## src/rtl/cc_branch_unit.sv

```systemverilog
// Condition-code register, in-flight flag-writer tracking and conditional branch
// resolution for the execute stage; registered taken/target/flush pulse to fetch.
module cc_branch_unit #(
    parameter int unsigned WIDTH  = 32,
    parameter int unsigned PEND_W = 2
) (
    input  logic             clk,
    input  logic             reset,
    input  logic             i_CC_WE,
    input  logic [3:0]       i_CCodes,
    input  logic             i_CC_Issue,
    input  logic             i_Br_Valid,
    output logic             o_Br_Ready,
    input  logic [3:0]       i_Br_Cond,
    input  logic [WIDTH-1:0] i_Br_PC,
    input  logic [WIDTH-1:0] i_Br_Disp,
    output logic             o_Rslt_Valid,
    output logic             o_Taken,
    output logic [WIDTH-1:0] o_Target,
    output logic             o_Flush,
    output logic [3:0]       o_CC,
    output logic             o_CC_Full
);

    typedef enum logic [1:0] {IDLE, WAIT_CC, EVAL} state_t;

    localparam logic [PEND_W-1:0] PEND_MAX = '1;
    localparam logic [PEND_W-1:0] PEND_ONE = PEND_W'(1);

    state_t            state;
    logic [3:0]        cc_reg;
    logic [3:0]        cc_next;
    logic [PEND_W-1:0] pend;
    logic [PEND_W-1:0] pend_next;
    logic [3:0]        cond_q;
    logic [WIDTH-1:0]  pc_q;
    logic [WIDTH-1:0]  disp_q;
    logic [3:0]        eval_cond;
    logic [WIDTH-1:0]  eval_pc;
    logic [WIDTH-1:0]  eval_disp;
    logic              fire;
    logic              taken_next;

    // Flags are {V,C,N,Z} at bits 3..0; bit 3 of cond inverts the sense.
    function automatic logic cond_true(input logic [3:0] cond, input logic [3:0] cc);
        logic z, n, c, v, base;
        z = cc[0];
        n = cc[1];
        c = cc[2];
        v = cc[3];
        case (cond[2:0])
            3'b000:  base = 1'b1;
            3'b001:  base = ~c;
            3'b010:  base = ~v;
            3'b011:  base = z;
            3'b100:  base = ~(n ^ v);
            3'b101:  base = ~(z | (n ^ v));
            3'b110:  base = ~n;
            default: return 1'b0;
        endcase
        return base ^ cond[3];
    endfunction

    always_comb begin
        pend_next = pend;
        if (i_CC_Issue && !i_CC_WE && pend != PEND_MAX)
            pend_next = pend + PEND_ONE;
        else if (i_CC_WE && !i_CC_Issue && pend != '0)
            pend_next = pend - PEND_ONE;
    end

    // Resolving on the same edge as the final flag write must see that write.
    always_comb begin
        cc_next    = i_CC_WE ? i_CCodes : cc_reg;
        eval_cond  = (state == IDLE) ? i_Br_Cond : cond_q;
        eval_pc    = (state == IDLE) ? i_Br_PC   : pc_q;
        eval_disp  = (state == IDLE) ? i_Br_Disp : disp_q;
        fire       = ((state == IDLE) && i_Br_Valid &&
                      ((i_Br_Cond[2:0] == 3'b000) || (pend_next == '0))) ||
                     ((state == WAIT_CC) && (pend_next == '0));
        taken_next = cond_true(eval_cond, cc_next);
    end

    always_ff @(posedge clk or negedge reset) begin
        if (!reset) begin
            state        <= IDLE;
            cc_reg       <= '0;
            pend         <= '0;
            cond_q       <= '0;
            pc_q         <= '0;
            disp_q       <= '0;
            o_Rslt_Valid <= 1'b0;
            o_Taken      <= 1'b0;
            o_Target     <= '0;
            o_Flush      <= 1'b0;
        end else begin
            cc_reg       <= cc_next;
            pend         <= pend_next;
            o_Rslt_Valid <= 1'b0;
            o_Flush      <= 1'b0;
            case (state)
                IDLE: begin
                    if (i_Br_Valid) begin
                        cond_q <= i_Br_Cond;
                        pc_q   <= i_Br_PC;
                        disp_q <= i_Br_Disp;
                        state  <= fire ? EVAL : WAIT_CC;
                    end
                end
                WAIT_CC: if (fire) state <= EVAL;
                EVAL:    state <= IDLE;
                default: state <= IDLE;
            endcase
            if (fire) begin
                o_Rslt_Valid <= 1'b1;
                o_Taken      <= taken_next;
                o_Target     <= eval_pc + eval_disp;
                o_Flush      <= taken_next;
            end
        end
    end

    assign o_Br_Ready = (state == IDLE);
    assign o_CC       = cc_reg;
    assign o_CC_Full  = (pend == PEND_MAX);

endmodule

```

## config.mk

```make
export PLATFORM = ihp-sg13g2
export DESIGN_NAME = cc_branch_unit
export DESIGN_NICKNAME = d
export VERILOG_FILES = /design/src/rtl/cc_branch_unit.sv
export SDC_FILE = /design/constraint.sdc
export NUM_CORES = 1
export LEC_CHECK = 0
export ABC_AREA = 1
export BUFFER_PORTS_ARGS = -buffer_cell sg13g2_buf_2
export CORE_UTILIZATION = 45
export CTS_BUF_LIST = sg13g2_buf_8
export CTS_CLUSTER_SIZE = 8
export DETAILED_ROUTE_END_ITERATION = 8
export HOLD_SLACK_MARGIN = 0.06
export PLACE_DENSITY_LB_ADDON = 0.12
export SLEW_MARGIN = 20
export SYNTH_ARGS = -nofsm -noshare
export SYNTH_HDL_FRONTEND = slang
export SYNTH_SLANG_ARGS = --single-unit
```

## constraint.sdc

```tcl
create_clock -name clk -period 7.5 [get_ports clk]
set_clock_uncertainty 0.05 [all_clocks]
set_input_delay 1.875 -clock clk [delete_from_list [all_inputs] [get_ports clk]]
set_output_delay 1.875 -clock clk [all_outputs]
set_load 0.05 [all_outputs]
```

==> results.sh, run 1 <==
export IMPL_p_leak_uw=0.833
export IMPL_synth_top_cell_area_share=0.469
export IMPL_synth_area_leaders="dfrbpq_1 (47%), nor2_1 (7.8%), a21oi_1 (7.0%), nand2_1 (5.7%), o21ai_1 (5.6%)"
export IMPL_wirelength_um=21200
export IMPL_post_cts_resized=0
export IMPL_fin_crit_sh=0.537
export IMPL_grt_pass1_wl_um=34200
export IMPL_crit_arrival_ns=4.10
export IMPL_drc=0
export IMPL_crit_fanout=3
export IMPL_cts_inserted_buffers=17
export IMPL_final_nets=1019
export IMPL_tap_cells=0
export IMPL_cap_viol_max_count=0
export IMPL_track_usage=0.0755
export IMPL_finalNonFillerCells=941
export IMPL_syn_mean_instance_area_um2=15.0
export IMPL_finalCriticalPeriod_ns=4.03
export IMPL_pwr_share_clk=0.104
export IMPL_dp_cells=923
export IMPL_die_h_um=196
export IMPL_p_per_area_nw_per_um2=225
export IMPL_p_sw_frac=0.362
export IMPL_htreeDepth=4
export IMPL_slew_headroom=0.900
export IMPL_hold_viol=0
export IMPL_critical_path_max_stage_delay_ns=0.14
export IMPL_ir_drop_v=0.00268
export IMPL_area_delta_synth_final_pct=12.8
export IMPL_grt_overflow=0
export IMPL_ys_seq_area_frac=0.469
export IMPL_fillers=1527
export IMPL_fanout_violations=1
export IMPL_synth_seq_cells=111
export IMPL_switching_power_uw=1070
export IMPL_yosys_area_top_type="dfrbpq_1"
export IMPL_gp_congestion=0.529
export IMPL_cts_hold_buffers=0
export IMPL_grt_pass1_vias=5666
export IMPL_routedWlPerCell_um=22.5
export IMPL_crit_path_top_delay_cell="nand3_1"
export IMPL_die_w_um=196
export IMPL_drive_gt1_frac=0.187
export IMPL_cts_sinks=111
export IMPL_cts_tree="built"
export IMPL_ant_nets=0
export IMPL_combPwrFrac=0.467
export IMPL_internal_power_uw=1880
export IMPL_post_cts_setup_buffers=0
export IMPL_ys_warn_count=1
export IMPL_postSynthCellCount=776
export IMPL_die_area_um2=38300
export IMPL_hold_worst_slack_ns=0.252
export IMPL_via_per_inst=5.70
export IMPL_placed_area_um2=12700
export IMPL_antenna_found_initial=0
export IMPL_cp_data_required_time_ns=7.57
export IMPL_final_setup_viol_count=0
export IMPL_crit_type="primary input to flip-flop"
export IMPL_drt_iter0_drc=262
export IMPL_hpwl_um=17200
export IMPL_vias=5364
export IMPL_start_kind="primary input"
export IMPL_cts_buffer_depth=2
export IMPL_min_path_type="flip-flop to flip-flop"
export IMPL_worstMarginPinSlew_ns=0.250
export IMPL_num_rows=42
export IMPL_drv_slew=0
export IMPL_violations="fanout limit"
export IMPL_synth_area_um2=11600
export IMPL_synth_cell_types=25
export IMPL_io_pins=118
export IMPL_max_freq_mhz=248
export IMPL_cts_root_buffer="buf_8"
export IMPL_rsz0062_at_grt="false"
export IMPL_diodes=0
export IMPL_dr_pass1_iters=4
export IMPL_utilization=0.514
export IMPL_floorplan_initialDensity=0.456
export IMPL_status="finished with violations"
export IMPL_crit_path_end_kind="flip-flop"
export IMPL_setup_tns_ns=0
export IMPL_core_area_um2=25500
export IMPL_clkTransAtPathRegs_ns=0.03
export IMPL_io_buffers=117
export IMPL_grt_max_degree=17
export IMPL_final_area_um2=13100
export IMPL_clkLatencyLatePin_ns=0.24
export IMPL_synth_nets=853
export IMPL_cp_common_cell="nand2_2"
export IMPL_p_seq_frac=0.429
==> path summary, 6_finish.rpt <==
| check | slack [ns] | endpoint | depth (start not counted) | from |
|---|---|---|---|---|
| setup / recovery | 3.47 | o_Target[31] | 38 | i_Br_PC[0] |
| hold / removal | 0.25 | o_Target[31] | 2 | o_Target[31] |
| setup reg to reg | 4.18 | o_Target[31] | 32 | state[1] |
| hold reg to reg | 0.25 | o_Target[31] | 2 | o_Target[31] |
| max in group asynchronous | 4.58 | o_Target[8] | 5 | reset |
| min in group asynchronous | 1.99 | pc_q[2] | 2 | reset |
==> sequential cells by signal, indices dropped and copies added (netlist names), 2 cells and up <==
register,cells
pc_q,32
disp_q,32
pend,2
o_Target,32
state,2
o_CC,4
cond_q,4
==> placed cells by master (no fill, tap or decap) <==
master / instances
a21o_1: 3
a21oi_1: 90
a21oi_2: 1
a22oi_1: 2
and2_1: 4
buf_1: 64
buf_2: 117
buf_8: 17
dfrbpq_1: 111
inv_1: 55
inv_2: 1
mux2_1: 33
nand2_1: 91
nand2_2: 37
nand2b_1: 46
nand3_1: 13
nor2_1: 124
nor2_2: 2
nor2b_1: 16
nor2b_2: 1
nor3_1: 4
o21ai_1: 72
or2_1: 2
xnor2_1: 14
xor2_1: 21
==> cell usage after synthesis <==
master	count
and2_1	4
a21o_1	3
nor2_1	124
dfrbpq_1	111
inv_2	1
mux2_1	33
buf_8	10
nor2b_2	1
or2_1	2
a21oi_2	1
buf_4	5
nand2_1	91
xor2_1	21
nand3_1	13
nand2_2	37
nor2_2	2
inv_1	54
buf_1	19
xnor2_1	14
nand2b_1	46
nor3_1	4
nor2b_1	16
a21oi_1	90
o21ai_1	72
a22oi_1	2
==> power groups by stage <==
stage	sequential, uW	combinational (uW)	clock [uW]
after detailed placement	1280	1380	0
after CTS	1270	1390	315
after global placement	1270	1370	0
after floorplan	1390	1000	0
after global routing	1290	1540	335
final	1270	1380	306
==> metal layers <==
metal | up-vias | GRT usage | wire length, um
Metal1 | 2924 | - | -
Metal2 | 2390 | 0.186 | 11400
Metal3 | 50 | 0.123 | 9450
Metal4 | 0 | 0 | 330
Metal5 | - | 0 | 0
==> layout make-up <==
cell class                      instances  area [um^2]  share of cell area
Sequential cell                       111         5440               0.415
Multi-Input combinational cell        576         5420               0.414
Timing Repair Buffer                  181         1530               0.117
Clock buffer                           17          401              0.0306
Inverter                               55          301              0.0230
Clock inverter                          1         5.44            0.000416
==> stage by stage <==
step / setup WS (ns) / total power, uW
2_1_floorplan: 3.56 / 2390
3_3_place_gp: 3.31 / 2640
3_5_place_dp: 3.24 / 2660
4_1_cts: 3.49 / 2970
5_1_grt: 3.24 / 3170
6_report: 3.47 / 2950
==> cell families after synthesis <==
logic type	count (synthesis)	share of synthesized area
buffers and inverters	89	0.0644
multiplexers	33	0.0516
AND/OR/NAND/NOR	340	0.239
flip-flops	111	0.469
AO/OA/AOI/OAI	168	0.133
XOR/XNOR	35	0.0438
==> critical path, delay by kind of cell <==
kind | cells | cell delay (ns)
AND/OR/NAND/NOR | 34 | 1.95
AO/OA/AOI/OAI | 1 | 0.09
XOR/XNOR | 1 | 0.09
buffers and inverters | 2 | 0.09
Note: power is estimated with default switching activity, not from simulation.
==> inputs of run 2 (changes only) <==
Settings changed: ABC_AREA 1 to 0.
Clock period 7.5 ns to 3.8 ns, I/O delays scaled along.
==> run 2 against run 1 <==
Net effect: the run still ends with fanout limit unresolved; final area up 15%; wire length up 25%; critical path depth down 27; first-iteration DRC count down 5.7%; largest power group unchanged; sequential power up 110%; die area up 15%; global-route usage up 0.47 points; setup slack worse by 2.6 ns; largest cell class is now multi-input gates; combinational power up 120%; total power up 110%.
==> results.sh, run 2 <==
export IMPL_status="finished with violations"
export IMPL_violations="fanout limit"
export IMPL_cts_buffer_depth=2
export IMPL_drc=0
export IMPL_start_kind="primary input"
export IMPL_crit_path_top_delay_cell="o21ai_1"
export IMPL_io_buffers=117
export IMPL_crit_chain="buf_2, xor2_1, nand4_1, a221oi_1, a221oi_1, o21ai_1, a221oi_1, o21ai_1, a21oi_1, xnor2_1, o21ai_1"
export IMPL_switching_power_uw=2330
export IMPL_finalCriticalPeriod_ns=2.91
export IMPL_fillers=1756
export IMPL_reg2reg_from="state[0]"
export IMPL_cts_root_buffer="buf_8"
export IMPL_internal_power_uw=3990
export IMPL_synth_area_um2=13700
export IMPL_crit_type="primary input to flip-flop"
export IMPL_hold_depth=2
export IMPL_synth_top_cell_area_share=0.397
export IMPL_cap_viol_max_count=0
export IMPL_p_seq_frac=0.423
export IMPL_yosys_area_top_type="dfrbpq_1"
export IMPL_num_rows=45
export IMPL_ir_drop_v=0.00720
export IMPL_p_per_area_nw_per_um2=420
export IMPL_grt_pass1_vias=6541
export IMPL_die_w_um=210
export IMPL_syn_mean_instance_area_um2=15.6
export IMPL_final_cell_mix="buf_2 (117), dfrbpq_1 (111), mux2_1 (97)"
export IMPL_diodes=0
export IMPL_ant_nets=0
export IMPL_ys_flop_type="dfrbpq_1"
export IMPL_synth_seq_cells=111
export IMPL_crit_arrival_ns=2.97
export IMPL_critical_path_max_stage_delay_ns=0.37
export IMPL_p_total_uw=6320
export IMPL_grt_overflow=0
export IMPL_clkTransAtPathRegs_ns=0.03
export IMPL_drv_slew=0
export IMPL_final_common_cell="buf_2"
export IMPL_setup_tns_ns=0
export IMPL_io_pins=118
export IMPL_die_h_um=210
export IMPL_core_area_um2=29600
export IMPL_cts_tree="built"
export IMPL_via_per_inst=6.30
export IMPL_cts_sinks=111
export IMPL_htreeDepth=4
export IMPL_final_nets=1083
export IMPL_reg2reg_depth=12
export IMPL_hold_start="o_Target[5]"
export IMPL_fin_crit_sh=0.767
export IMPL_ys_warn_count=1
export IMPL_pwr_share_clk=0.096
export IMPL_gp_congestion=0.525
export IMPL_post_cts_setup_buffers=0
export IMPL_regToRegSetupSlack_ns=1.04
export IMPL_worstMarginPinSlew_ns=0.392
export IMPL_min_to="o_Target[5]"
export IMPL_min_path_type="flip-flop to flip-flop"
export IMPL_hold_viol=0
export IMPL_hpwl_um=21200
export IMPL_regToRegEndpoint="o_Target[29]"
export IMPL_worst_slack_ns=0.886
export IMPL_final_setup_viol_count=0
export IMPL_cp_data_required_time_ns=3.86
export IMPL_area_delta_synth_final_pct=9.86
export IMPL_post_synth_top_count_cell="dfrbpq_1"
export IMPL_routedWlPerCell_um=26.3
export IMPL_combPwrFrac=0.480
export IMPL_synth_nets=955
export IMPL_place_ws_ns=0.620
export IMPL_track_usage=0.0803
export IMPL_slew_headroom=0.844
export IMPL_drt_iter0_drc=247
export IMPL_floorplan_initialDensity=0.463
export IMPL_fanout_violations=1
export IMPL_startpoint="i_Br_Disp[5]"
export IMPL_crit_fanout=6
export IMPL_antenna_found_initial=0
export IMPL_vias=6336
export IMPL_reg_largest_list="disp_q x32, o_Target x32, pc_q x32"
export IMPL_grt_pass1_wl_um=41800
export IMPL_drive_gt1_frac=0.138
export IMPL_max_freq_mhz=343
export IMPL_cts_hold_buffers=0
export IMPL_p_leak_uw=0.984
export IMPL_die_area_um2=43900
export IMPL_ys_seq_area_frac=0.397
export IMPL_wirelength_um=26400
export IMPL_dr_pass1_iters=4
export IMPL_p_sw_frac=0.368
export IMPL_tap_cells=0
export IMPL_cts_inserted_buffers=17
export IMPL_grt_max_degree=17
export IMPL_postSynthCellCount=878
export IMPL_ys_top_cells_by_count="dfrbpq_1 (111), mux2_1 (97), o21ai_1 (84)"
export IMPL_post_cts_resized=0
export IMPL_synth_area_leaders="dfrbpq_1 (40%), mux2_1 (13%), o21ai_1 (5.6%), xnor2_1 (5.4%), xor2_1 (5.0%)"
export IMPL_crit_path_end_kind="flip-flop"
export IMPL_rsz0062_at_grt="false"
export IMPL_synth_cell_types=34
export IMPL_clkLatencyLatePin_ns=0.24
## run 2: cell types whose count changed in the layout (fill, tap and decap cells not counted), sizes merged, moves of 19 or more
cell	delta
inv	-33
xor2	+26
nand2	-50
xnor2	+37
nor3	+29
nor2	-70
a221oi	+19
nand2b	-38
mux2	+65
## run 2: layout make-up
cell class                 instances  area [um^2]  share of cell area
multi-input combinational        674         7560               0.502
inverter                          22          132             0.00880
timing repair buffer             180         1520               0.101
sequential                       111         5440               0.361
clock inverter                     1         5.44            0.000361
clock buffer                      17          401              0.0266
## run 2: worst max-delay path by stage
stage,to,slack [ns]
floorplan,o_Target[29],1.23
global placement,o_Target[29],0.73
detailed placement,o_Target[29],0.62
CTS,o_Target[29],0.87
global route,o_Target[29],0.70
finish,o_Target[27],0.89
## run 2: logic make-up (layout without fill, tap and decap cells)
logic type | Yosys count | in the layout | share of synthesized area
muxes | 98 | 98 | 0.130
AOI/OAI and AO/OA | 209 | 209 | 0.152
xor gates and xnor gates | 98 | 98 | 0.104
and+or+nand+nor | 269 | 269 | 0.166
buffers and inverters | 93 | 220 | 0.0515
DFF | 111 | 111 | 0.397
## run 2: per-stage QoR
| stage | cells | hold slack, ns | utilization | instance area (um^2) |
|---|---|---|---|---|
| final | 1005 | 0.229 | 0.508 | 15100 |
| after global routing | 1005 | 0.249 | 0.508 | 15100 |
| after CTS | 1005 | 0.236 | 0.508 | 15100 |
| after detailed placement | 987 | 0.226 | 0.494 | 14700 |
| after global placement | 987 | 0.220 | 0.494 | 14700 |
| after floorplan | 878 | 0.232 | - | 13700 |
## run 2: routing by layer
metal | track usage | up-vias | share of wire | wire [um]
Metal4 | 0 | 2 | 0.0059 | 155
Metal2 | 0.191 | 2888 | 0.52 | 13800
Metal1 | - | 3399 | - | -
Metal5 | 0 | - | 0.00053 | 14
Metal3 | 0.136 | 47 | 0.47 | 12400
## run 2: power by group through the flow
stage	Combinational [uW]	Sequential (uW)	Clock (uW)
finish	3030	2680	610
global route	3350	2740	664
CTS	3060	2680	629
detailed placement	3050	2700	0
global placement	3040	2690	0
floorplan	2240	2830	0
## run 2: worst max-delay path, delay by kind of cell
family                    cells  cell delay (ns)
buffers and inverters         1             0.07
and+or+nand+nor               1             0.14
xor gates and xnor gates      2             0.28
AOI/OAI and AO/OA             7             1.53
==> inputs of run 3 (changes only) <==
Clock period 3.8 ns to 2.75 ns, I/O delays scaled along.
==> run 3 against run 2 <==
Net effect: critical path type is now flip-flop to flip-flop; critical path depth rose by 4; register-to-register slack got worse by 0.75 ns; final area rose by 0.67%; via count fell by 0.85%; highest routed layer unchanged; largest cell class unchanged; total power rose by 39%; cell count rose by 0.90%; sequential share of layout area fell by 0.24 points; wire length rose by 1.0%; the run still ends with fanout limit unresolved; setup slack got worse by 0.59 ns; count of clock-buffer cells in the layout did not move; clock power rose by 37%; hold slack barely moved.
==> results.sh, run 3 (synthesis results as in run 2) <==
export IMPL_status="finished with violations"
export IMPL_violations="fanout limit"
export IMPL_worstMarginPinSlew_ns=0.265
export IMPL_cp_common_cell="buf_1"
export IMPL_clkTransAtPathRegs_ns=0.03
export IMPL_start_kind="flip-flop"
export IMPL_cap_viol_max_count=0
export IMPL_routedWlPerCell_um=26.3
export IMPL_wirelength_um=26700
export IMPL_floorplan_initialDensity=0.463
export IMPL_final_setup_viol_count=0
export IMPL_grt_pass1_vias=6635
export IMPL_p_leak_uw=0.981
export IMPL_grt_max_degree=17
export IMPL_clkLatencyLatePin_ns=0.24
export IMPL_hold_worst_slack_ns=0.229
export IMPL_io_pins=118
export IMPL_grt_pass1_wl_um=42100
export IMPL_ant_nets=0
export IMPL_cts_root_buffer="buf_8"
export IMPL_post_cts_resized=0
export IMPL_gp_congestion=0.517
export IMPL_die_h_um=210
export IMPL_crit_fanout=8
export IMPL_drv_slew=0
export IMPL_num_rows=45
export IMPL_die_w_um=210
export IMPL_dr_pass1_iters=4
export IMPL_reg_largest_list="disp_q x32, o_Target x32, pc_q x32"
export IMPL_min_path_type="flip-flop to flip-flop"
export IMPL_utilization=0.512
export IMPL_diodes=0
export IMPL_cts_buffer_depth=2
export IMPL_vias=6282
export IMPL_p_per_area_nw_per_um2=581
export IMPL_tap_cells=0
export IMPL_via_per_inst=6.20
export IMPL_cts_sinks=111
export IMPL_drive_gt1_frac=0.146
export IMPL_crit_path_top_delay_cell="dfrbpq_1"
export IMPL_drt_iter0_drc=262
export IMPL_die_area_um2=43900
export IMPL_io_buffers=117
export IMPL_max_freq_mhz=407
export IMPL_crit_buf_inv=5
export IMPL_setup_tns_ns=0
export IMPL_crit_path_end_kind="flip-flop"
export IMPL_antenna_found_initial=0
export IMPL_fillers=1751
export IMPL_rsz0062_at_grt="false"
export IMPL_fanout_violations=1
export IMPL_crit_type="flip-flop to flip-flop"
export IMPL_ir_drop_v=0.00767
export IMPL_track_usage=0.0810
export IMPL_slew_headroom=0.894
export IMPL_cts_tree="built"
export IMPL_cp_top_family="buffers and inverters"
export IMPL_critical_path_max_stage_delay_ns=0.20
export IMPL_crit_arrival_ns=2.53
export IMPL_grt_overflow=0
export IMPL_final_common_cell="buf_2"
export IMPL_htreeDepth=4
export IMPL_worst_slack_ns=0.293
export IMPL_crit_chain="or2_1, buf_2, buf_1, buf_1, mux2_1, nor2_1, a221oi_1, o21ai_1, buf_1, o21ai_1, a21oi_1, a221oi_1, buf_2, nand4_1, nand3_1"
export IMPL_finalCriticalPeriod_ns=2.46
export IMPL_final_nets=1092
export IMPL_cp_data_required_time_ns=2.82
export IMPL_place_ws_ns=0.0200
export IMPL_drc=0
export IMPL_final_cell_mix="buf_2 (124), dfrbpq_1 (111), mux2_1 (97)"
export IMPL_p_total_uw=8810
export IMPL_hold_viol=0
export IMPL_fin_crit_sh=0.894
export IMPL_area_delta_synth_final_pct=10.6
export IMPL_core_area_um2=29600
export IMPL_cts_inserted_buffers=17
export IMPL_hpwl_um=21500
run 3: final cells by class:
cell class	instances	area, um^2	share of cell area
Timing Repair Buffer	189	1620	0.107
Clock buffer	17	401	0.0264
Inverter	22	132	0.00874
Sequential cell	111	5440	0.359
Multi-Input combinational cell	674	7560	0.499
Clock inverter	1	5.44	0.000359
run 3: worst min-delay path: cells and delay by family, from the launching register on:
kind / cells / cell delay (ns)
compound gates: 1 / 0.04
flops: 1 / 0.18
simple gates: 1 / 0.03
run 3: through the flow:
step | instance area [um^2] | cells
final | 15200 | 1014
after global routing | 15200 | 1014
after CTS | 15100 | 1011
after detailed placement | 14700 | 993
after global placement | 14700 | 993
after floorplan | 13700 | 878
run 3: final timing paths:
| kind | start | endpoint | slack (ns) | depth (start not counted) |
|---|---|---|---|---|
| min | o_Target[3] | o_Target[3] | 0.23 | 2 |
| min in group asynchronous | reset | disp_q[28] | 0.64 | 1 |
| max reg2reg | state[0] | o_Target[30] | 0.29 | 15 |
| max | state[0] | o_Target[30] | 0.29 | 15 |
| min reg2reg | o_Target[3] | o_Target[3] | 0.23 | 2 |
| max in group asynchronous | reset | disp_q[11] | 1.36 | 4 |
run 3: timing repair:
item,CTS,global route
endpoints found under the setup margin,0,5
setup buffers,0,3
hold buffers,0,0
run 3: report_power, final:
| part | switching (uW) | internal (uW) |
|---|---|---|
| logic | 2390 | 1890 |
| clock network | 382 | 452 |
| registers | 479 | 3220 |
run 3: layer usage:
| layer | vias to the layer above | routed length, um | share of wire | GRT usage |
|---|---|---|---|---|
| Metal2 | 2804 | 14200 | 0.53 | 0.193 |
| Metal4 | 2 | 209 | 0.0078 | 0 |
| Metal3 | 63 | 12300 | 0.46 | 0.136 |
| Metal5 | - | 18 | 0.00068 | 0 |
| Metal1 | 3413 | - | - | - |
